--- config.mk ---
export PLATFORM = asap7
export DESIGN_NAME = jts16_obj_scan
export DESIGN_NICKNAME = d
export VERILOG_FILES = /design/src/rtl/jts16_obj_scan.sv
export SDC_FILE = /design/constraint.sdc
export NUM_CORES = 1
export LEC_CHECK = 0
export BUFFER_PORTS_ARGS = -buffer_cell BUFx3_ASAP7_75t_R
export CAP_MARGIN = 40
export CORE_MARGIN = 1
export CORE_UTILIZATION = 45
export CORNER = TC
export CTS_BUF_LIST = BUFx4_ASAP7_75t_R BUFx8_ASAP7_75t_R
export CTS_CLUSTER_DIAMETER = 20
export DETAILED_ROUTE_END_ITERATION = 7
export PLACE_DENSITY = 0.66
export SYNTH_ARGS = -nofsm -noshare
export SYNTH_HDL_FRONTEND = slang
export SYNTH_SLANG_ARGS = --single-unit
--- constraint.sdc ---
# times in ps, capacitances in fF
create_clock -name clk -period 970 [get_ports clk]
set_input_delay 242.5 -clock clk [delete_from_list [all_inputs] [get_ports clk]]
set_output_delay 242.5 -clock clk [all_outputs]
set_load 5 [all_outputs]
--- src/rtl/jts16_obj_scan.sv ---
// Per-line sprite table scanner: walks object RAM, issues draw requests, updates running ROM addresses.
// Optional JTS16_OBJ_SCAN_LIMIT_EN caps draw requests at 32 per line.
module jts16_obj_scan #(
    parameter int              MAXOBJ  = 128,
    parameter logic signed [8:0] VOFFSET = 9'sd0
) (
    input  logic        clk,
    input  logic        rst,
    input  logic        hstart,
    input  logic [8:0]  vrender,
    output logic [9:0]  tbl_addr,
    input  logic [15:0] tbl_dout,
    output logic        tbl_we,
    output logic [15:0] tbl_din,
    output logic        dr_start,
    input  logic        dr_busy,
    output logic [8:0]  dr_xpos,
    output logic [15:0] dr_addr,
    output logic [3:0]  dr_bank,
    output logic [1:0]  dr_prio,
    output logic        dr_hflip,
    output logic [5:0]  dr_pal,
    output logic        scan_busy
);

    typedef enum logic [3:0] {
        S_IDLE,
        S_RD0,
        S_CHK,
        S_F1,
        S_F2,
        S_F3,
        S_F4,
        S_F7,
        S_WB,
        S_REQ,
        S_NEXT,
        S_DONE
    } state_t;

    state_t      state_q, state_d;
    logic [6:0]  cnt_q, cnt_d;
    logic [7:0]  line_q, line_d;
    logic [7:0]  top_q, top_d;
    logic [8:0]  xpos_q, xpos_d;
    logic [15:0] pitch_q, pitch_d;
    logic [15:0] run_q, run_d;
    logic [12:0] attr_q, attr_d;

    logic [8:0]  o_xpos_q;
    logic [15:0] o_addr_q;
    logic [3:0]  o_bank_q;
    logic [1:0]  o_prio_q;
    logic        o_hflip_q;
    logic [5:0]  o_pal_q;

`ifdef JTS16_OBJ_SCAN_LIMIT_EN
    logic [5:0]  nreq_q, nreq_d;
`endif

    logic [9:0]  addr_c;
    logic        we_c;
    logic [15:0] din_c;
    logic        start_c;
    logic [7:0]  line_nx;
    logic [7:0]  w_top;
    logic [7:0]  w_bot;
    logic        hit;
    logic        limit_hit;

    assign line_nx = 8'(vrender + 9'd1 + VOFFSET);
    assign w_top   = tbl_dout[7:0];
    assign w_bot   = tbl_dout[15:8];
    // Half-open span: top==bottom and bottom<top can never match
    assign hit     = (w_top <= line_q) && (line_q < w_bot);

`ifdef JTS16_OBJ_SCAN_LIMIT_EN
    assign limit_hit = (nreq_q == 6'd32);
`else
    assign limit_hit = 1'b0;
`endif

    always_comb begin
        state_d = state_q;
        cnt_d   = cnt_q;
        line_d  = line_q;
        top_d   = top_q;
        xpos_d  = xpos_q;
        pitch_d = pitch_q;
        run_d   = run_q;
        attr_d  = attr_q;
        addr_c  = 10'd0;
        we_c    = 1'b0;
        din_c   = 16'd0;
        start_c = 1'b0;
`ifdef JTS16_OBJ_SCAN_LIMIT_EN
        nreq_d  = nreq_q;
`endif
        unique case (state_q)
            S_IDLE: begin
            end
            S_RD0: begin
                addr_c  = {cnt_q, 3'd0};
                state_d = S_CHK;
            end
            S_CHK: begin
                addr_c = {cnt_q, 3'd1};
                top_d  = w_top;
                if (w_bot == 8'hFF) begin
                    state_d = S_DONE;
                end else if (hit) begin
                    state_d = limit_hit ? S_DONE : S_F1;
                end else begin
                    state_d = S_NEXT;
                end
            end
            S_F1: begin
                addr_c  = {cnt_q, 3'd2};
                xpos_d  = tbl_dout[8:0];
                state_d = S_F2;
            end
            S_F2: begin
                addr_c  = {cnt_q, 3'd3};
                pitch_d = tbl_dout;
                state_d = S_F3;
            end
            S_F3: begin
                addr_c = {cnt_q, 3'd4};
                if (line_q == top_q) begin
                    run_d = tbl_dout;
                end
                state_d = S_F4;
            end
            S_F4: begin
                addr_c  = {cnt_q, 3'd7};
                attr_d  = {tbl_dout[15:12], tbl_dout[8:0]};
                state_d = S_F7;
            end
            S_F7: begin
                if (line_q != top_q) begin
                    run_d = tbl_dout;
                end
                state_d = S_WB;
            end
            S_WB: begin
                addr_c  = {cnt_q, 3'd7};
                we_c    = 1'b1;
                din_c   = run_q + pitch_q;
                state_d = S_REQ;
            end
            S_REQ: begin
                if (!dr_busy) begin
                    start_c = 1'b1;
                    state_d = S_NEXT;
`ifdef JTS16_OBJ_SCAN_LIMIT_EN
                    nreq_d  = nreq_q + 6'd1;
`endif
                end
            end
            S_NEXT: begin
                if (cnt_q == 7'(MAXOBJ - 1)) begin
                    state_d = S_DONE;
                end else begin
                    cnt_d   = cnt_q + 7'd1;
                    state_d = S_RD0;
                end
            end
            S_DONE: begin
                state_d = S_IDLE;
            end
            default: begin
                state_d = S_IDLE;
            end
        endcase
        // A new line always wins; a write already on the bus still lands
        if (hstart) begin
            state_d = S_RD0;
            cnt_d   = 7'd0;
            line_d  = line_nx;
            start_c = 1'b0;
`ifdef JTS16_OBJ_SCAN_LIMIT_EN
            nreq_d  = 6'd0;
`endif
        end
    end

    always_ff @(posedge clk or posedge rst) begin
        if (rst) begin
            state_q   <= S_IDLE;
            cnt_q     <= 7'd0;
            line_q    <= 8'd0;
            top_q     <= 8'd0;
            xpos_q    <= 9'd0;
            pitch_q   <= 16'd0;
            run_q     <= 16'd0;
            attr_q    <= 13'd0;
            o_xpos_q  <= 9'd0;
            o_addr_q  <= 16'd0;
            o_bank_q  <= 4'd0;
            o_prio_q  <= 2'd0;
            o_hflip_q <= 1'b0;
            o_pal_q   <= 6'd0;
`ifdef JTS16_OBJ_SCAN_LIMIT_EN
            nreq_q    <= 6'd0;
`endif
        end else begin
            state_q <= state_d;
            cnt_q   <= cnt_d;
            line_q  <= line_d;
            top_q   <= top_d;
            xpos_q  <= xpos_d;
            pitch_q <= pitch_d;
            run_q   <= run_d;
            attr_q  <= attr_d;
`ifdef JTS16_OBJ_SCAN_LIMIT_EN
            nreq_q  <= nreq_d;
`endif
            if (start_c) begin
                o_xpos_q  <= xpos_q;
                o_addr_q  <= run_q;
                o_bank_q  <= attr_q[12:9];
                o_prio_q  <= attr_q[7:6];
                o_hflip_q <= attr_q[8];
                o_pal_q   <= attr_q[5:0];
            end
        end
    end

    // Fields switch with the pulse itself and then hold until the next one
    assign dr_xpos   = start_c ? xpos_q       : o_xpos_q;
    assign dr_addr   = start_c ? run_q        : o_addr_q;
    assign dr_bank   = start_c ? attr_q[12:9] : o_bank_q;
    assign dr_prio   = start_c ? attr_q[7:6]  : o_prio_q;
    assign dr_hflip  = start_c ? attr_q[8]    : o_hflip_q;
    assign dr_pal    = start_c ? attr_q[5:0]  : o_pal_q;

    assign dr_start  = start_c;
    assign tbl_addr  = addr_c;
    assign tbl_we    = we_c;
    assign tbl_din   = din_c;
    assign scan_busy = (state_q != S_IDLE) && (state_q != S_DONE);

endmodule

==> results of run 1 <==
[worst min-delay path by stage]
stage                   end  cells past startpoint
2_1_floorplan     attr_q[0]                      2
3_3_place_gp    o_xpos_q[2]                      1
3_5_place_dp   o_addr_q[14]                      1
4_1_cts        o_addr_q[14]                      1
5_1_grt        o_addr_q[14]                      1
6_report        o_xpos_q[0]                      1
[routing by layer]
layer  track usage (%)  wire length [µm]  up-vias
M1                   -                 -     2389
M2                20.0               760     3646
M3                17.4               980      330
M4                2.76               142       80
M5                2.72                70        0
M6                   0                 0        0
M7                   0                 0        -
[sequential cells by signal, indices dropped and copies added (netlist names)]
register / flops
o_hflip_q: 1
o_prio_q: 2
cnt_q: 7
state_q: 4
o_addr_q: 16
o_bank_q: 4
o_xpos_q: 9
pitch_q: 16
run_q: 16
xpos_q: 9
attr_q: 13
o_pal_q: 6
line_q: 8
top_q: 8
[metrics by stage]
| step | hold slack [ps] | setup slack, ps | instance area [µm²] | total power [mW] |
|---|---|---|---|---|
| 3_5_place_dp | 55.5 | 228 | 112 | 0.673 |
| 4_1_cts | 55.0 | 228 | 117 | 0.807 |
| 5_1_grt | 55.5 | 215 | 117 | 0.830 |
| 2_1_floorplan | 68.3 | 330 | 102 | 0.605 |
| 6_report | 54.6 | 228 | 117 | 0.803 |
| 3_3_place_gp | 55.2 | 231 | 111 | 0.667 |
[logic make-up (layout without fill, tap and decap cells)]
family | after synthesis | after routing | synth area share [%]
fa+ha+maj | 13 | 13 | 1.84
flops | 119 | 119 | 46.6
compound gates | 176 | 176 | 20.6
other cells | 1 | 119 | 0.0452
xor+xnor | 49 | 49 | 8.16
buf+inv | 52 | 150 | 3.48
simple gates | 210 | 210 | 19.3
[synthesized netlist by cell type (6+ instances only)]
library cell,instances,share of area (%)
AND2x2,58,5.2
AND3x1,15,1.4
NOR2x1,13,1.2
OAI21x1,6,0.72
OA21x2,85,9.0
MAJx2,12,1.6
DFFASRHQNx1,119,47
AOI21x1,48,5.8
BUFx2,28,2.1
XOR2x2,24,4.0
INVx1,19,0.86
OR4x1,6,0.63
AO21x1,10,0.90
NAND2x1,84,7.6
XNOR2x2,22,3.6
OR2x2,11,0.99
OR3x1,13,1.2
[report_power, final]
group          total [mW]  internal [mW]  switching [mW]  leakage, nW
registers           0.292          0.227          0.0640         21.4
clock network       0.134         0.0659          0.0678         5.70
logic               0.378          0.205           0.172         61.0
total               0.803          0.499           0.304         88.1
[area by class of cell]
class / count / area (µm²) / area share [%]
Sequential cell: 119 / 45.1 / 38.7
Clock buffer: 17 / 2.90 / 2.49
Multi-Input combinational cell: 448 / 48.3 / 41.4
Timing Repair Buffer: 99 / 9.01 / 7.73
Tie cell: 119 / 5.21 / 4.46
Clock inverter: 15 / 2.07 / 1.78
Inverter: 19 / 0.860 / 0.738
Tap cell: 108 / 3.15 / 2.70
[worst register-to-register path, stage by stage, from the launching register on]
cell and delay [ps]:
DFFASRHQNx1 88, XNOR2x2 43, AND4x1 31, AND5x1 44
XNOR2x1 13, OR4x2 98, NAND2x1 47, OA21x2 26
==> flow_summary.yaml, run 1 <==
synthesis:
  syn-instance-count: 620
  ys_ff_latch: 119
  yosysWarningCount: 1
  ys_seq_area_share_pct: 46.6
  synthArstFlopShare_pct: 100
  syn_area_um2: 96.8
  netlist-cell-type-count: 40
  ys.flop_type: "DFFASRHQNx1"
  avgSynthCellArea_um2: 0.156
route:
  drtPass1Iterations: 3
  via_per_inst: 6.83
  drc: 0
  postRouteAntennaNets: 0
  drt_iter0_drc: 115
  routed_wirelength_mm: 1.95
  num_vias: 6445
  wire_per_inst_um: 2.07
setup_path:
  worstReg2RegStart: "line_q[1]"
  crit_required_ps: 728
  critical-path-top-delay-family: "buffers and inverters"
  r2r_end: "run_q[2]"
  r2r_setup_slack_ps: 561
  path_buf_inv: 4
  arrival_ps: 500
  cp_slowest_stage_delay_ps: 59
  crit_path_end: "dr_pal[3]"
  r2r_cells: 7
  critPathMaxFanout: 25
  worstSetupEndpointType: "primary output"
  crit_path_cell_trace: "BUFx3 > OR3x1 > INVx1 > BUFx3 > AND2x2 > AOI21x1 > BUFx3"
  cp-startpoint: "hstart"
  critical_path_depth: 7
  worst_setup_path_start_kind: "primary input"
  crit_type: "in -> out"
  path_common_cell: "BUFx3"
  cp_slowest_cell: "BUFx3"
finish:
  stdcell_count: 944
  fill_cells: 1109
  final_cell_mix: "119 x DFFASRHQNx1, 119 x TIEHIx1, 98 x BUFx3, 85 x OA21x2, 84 x NAND2x1"
  final_util_pct: 54.7
  drive_above_1_share_pct: 43.2
  antenna_cells: 0
  final_nets: 853
  areaGrowthSynthToFinish_pct: 20.4
flow_run:
  cap_violations: 0
sta:
  fin_setup_tns_ps: 0
  hold_violations: 0
  slew_headroom_pct: 24.2
  period_share_pct: 76.5
  max_clock_freq_ghz: 1.35
  finClkSkew_ps: 4.89
  fin_crit_ps: 742
  rsz0062_at_grt: "false"
  setup_viol: 0
  worst_pin_slew_ps: 242
  drv_slew: 0
die:
  dieHeight_um: 16.7
  core_area_um2: 213
  io_pins: 96
  row_count: 54
  die_area_um2: 278
  initial_core_util_pct: 45.4
  fp.dieW_um: 16.7
clock_tree:
  cts.sinks: 119
  clk_pin_slew_ps: 19
  cts_tree: "built"
  clock_path_buffers: 2
  cts_root_buf: "BUFx4"
  numCtsBuffers: 17
  clk_latency_ps: 79
  cts_resized: 0
  cts_max_level: 4
  cts_setup_buffers: 0
  postCtsHoldBufs: 0
global_route:
  overflow: 0
  grt_max_degree: 52
  grt_pass1_vias: 6154
  grtUsageTotal_pct: 8.74
  grt_pass1_wl_mm: 3.12
place:
  gp_congestion: 0.564
  dp.final_hpwl_mm: 1.40
  portBuffers: 94
  placed_cells: 912
power:
  power_density_nw_per_um2: 6890
  power.leakage_nw: 88.1
  vdd_drop_max_v: 0.00193
run_status:
  outcome: "completed"
min_path:
  hp-start: "o_xpos_q[0]"
  hold_path.class: "reg -> reg"
Power figures use the tool's default switching activity.
==> inputs of run 2 (changes only) <==
- PLACE_DENSITY: 0.66 -> 0.69
- clock period: 970 -> 650 ps (I/O delays scaled with it)
==> flow_summary.yaml, run 2 (synthesized netlist as in run 1, its figures left out) <==
global_route:
  grt_pass1_wl_mm: 3.03
  grt_pass1_vias: 5993
  overflow: 0
  grt_max_degree: 48
  grtUsageTotal_pct: 8.41
power:
  power_density_nw_per_um2: 10300
  swShare_pct: 36.5
  combPwrFrac_pct: 47.1
  p_sw_uw: 435
  vdd_drop_max_v: 0.00257
  clkPwrFrac_pct: 16.3
  finalPower_mw: 1.19
  power.leakage_nw: 88.4
  p_int_uw: 757
  seqPwrFrac_pct: 36.5
die:
  row_count: 54
  core_area_um2: 213
  fp.dieW_um: 16.7
  io_pins: 96
  initial_core_util_pct: 45.4
  dieHeight_um: 16.7
  die_area_um2: 278
min_path:
  hold_path.class: "reg -> reg"
  min_to: "o_xpos_q[2]"
  hp-start: "o_xpos_q[2]"
  holdPathStages: 1
setup_path:
  r2r_end: "run_q[1]"
  arrival_ps: 448
  r2r_setup_slack_ps: 248
  crit_type: "reg -> out"
  cp-startpoint: "pitch_q[2]"
  critPathMaxFanout: 6
  worstReg2RegStart: "line_q[1]"
  r2r_cells: 7
  worst_setup_path_start_kind: "flip-flop"
  crit_required_ps: 488
  worstSetupEndpointType: "primary output"
clock_tree:
  cts_tree: "built"
  numCtsBuffers: 17
  clk_pin_slew_ps: 15
  cts.sinks: 119
  cts_setup_buffers: 0
  postCtsHoldBufs: 0
  cts_max_level: 4
  clk_latency_ps: 77
  clock_path_buffers: 2
  cts_root_buf: "BUFx4"
  cts_resized: 0
sta:
  rsz0062_at_grt: "false"
  setup_viol: 0
  fin_crit_ps: 610
  max_clock_freq_ghz: 1.64
  slew_headroom_pct: 24.2
  hold_violations: 0
  drv_slew: 0
  worst_pin_slew_ps: 243
  fin_setup_tns_ps: 0
  finClkSkew_ps: 4.30
  period_share_pct: 93.9
  fin_ws_ps: 39.9
route:
  routed_wirelength_mm: 1.89
  drtPass1Iterations: 4
  drc: 0
  postRouteAntennaNets: 0
  num_vias: 6458
  wire_per_inst_um: 2.00
  via_per_inst: 6.83
  drt_iter0_drc: 161
place:
  post-place-ws_ps: 123
  portBuffers: 94
  dp.final_hpwl_mm: 1.38
  gp_congestion: 0.562
finish:
  final_nets: 855
  largest_registers: "o_addr_q (16), pitch_q (16), run_q (16)"
  final_cell_mix: "119 x DFFASRHQNx1, 119 x TIEHIx1, 98 x BUFx3, 85 x OA21x2, 84 x NAND2x1"
  areaGrowthSynthToFinish_pct: 19.9
  antenna_cells: 0
  drive_above_1_share_pct: 43.2
flow_run:
  cap_violations: 0
run_status:
  outcome: "completed"
-- run 2: changes by cell type in the layout (fill, tap and decap cells not counted), moves of 2 or more --
cell          previous run  this run
CKINVDCx5p33             3         0
INVx2                    1         3
BUFx4                    1         5
BUFx8                   16        18
INVx5                    3         1
BUFx6f                   0         2
-- run 2: area by class of cell --
class | instances | area [µm²]
fill | 1137 | 97.3
multi-input combinational | 448 | 48.3
sequential | 119 | 45.1
timing repair buffer | 101 | 9.19
tie | 119 | 5.21
clock buffer | 23 | 3.66
tap | 108 | 3.15
inverter | 19 | 0.860
clock inverter | 8 | 0.598
-- run 2: metal layers --
| layer | vias up | GRT usage [%] | wire (µm) |
|---|---|---|---|
| M7 | - | 0 | 0 |
| M6 | 0 | 0 | 0 |
| M5 | 0 | 2.18 | 56 |
| M4 | 74 | 2.73 | 161 |
| M3 | 340 | 16.7 | 957 |
| M2 | 3655 | 19.7 | 713 |
| M1 | 2389 | - | - |
-- run 2: critical path, stage by stage (launching register included) --
cell and delay, ps:
DFFASRHQNx1 82, OA211x2 46, OR5x1 55, AO21x1 29, AO221x1 36, AO22x2 37, OA211x2 33, AO21x2 27
BUFx3 24
-- run 2: metrics by stage --
stage,instance area (µm²),hold slack [ps],utilization (%),std cells
6_report,116,54.7,54.4,945
5_1_grt,116,56.2,54.4,945
4_1_cts,116,55.3,54.4,945
3_5_place_dp,112,55.7,52.4,914
3_3_place_gp,111,55.2,52.3,913
2_1_floorplan,102,68.3,-,738
-- run 2: power by group through the flow --
stage | logic (mW) | registers [mW] | clock network [mW]
global placement | 0.556 | 0.438 | 0
CTS | 0.564 | 0.436 | 0.197
global route | 0.586 | 0.443 | 0.205
finish | 0.562 | 0.436 | 0.195
floorplan | 0.480 | 0.424 | 0
detailed placement | 0.563 | 0.441 | 0
-- run 2: worst max-delay path by stage --
stage	end	depth (start not counted)
2_1_floorplan	tbl_din[14]	9
3_3_place_gp	dr_addr[14]	7
3_5_place_dp	dr_xpos[7]	7
4_1_cts	tbl_din[15]	8
5_1_grt	tbl_din[15]	8
6_report	tbl_din[15]	8
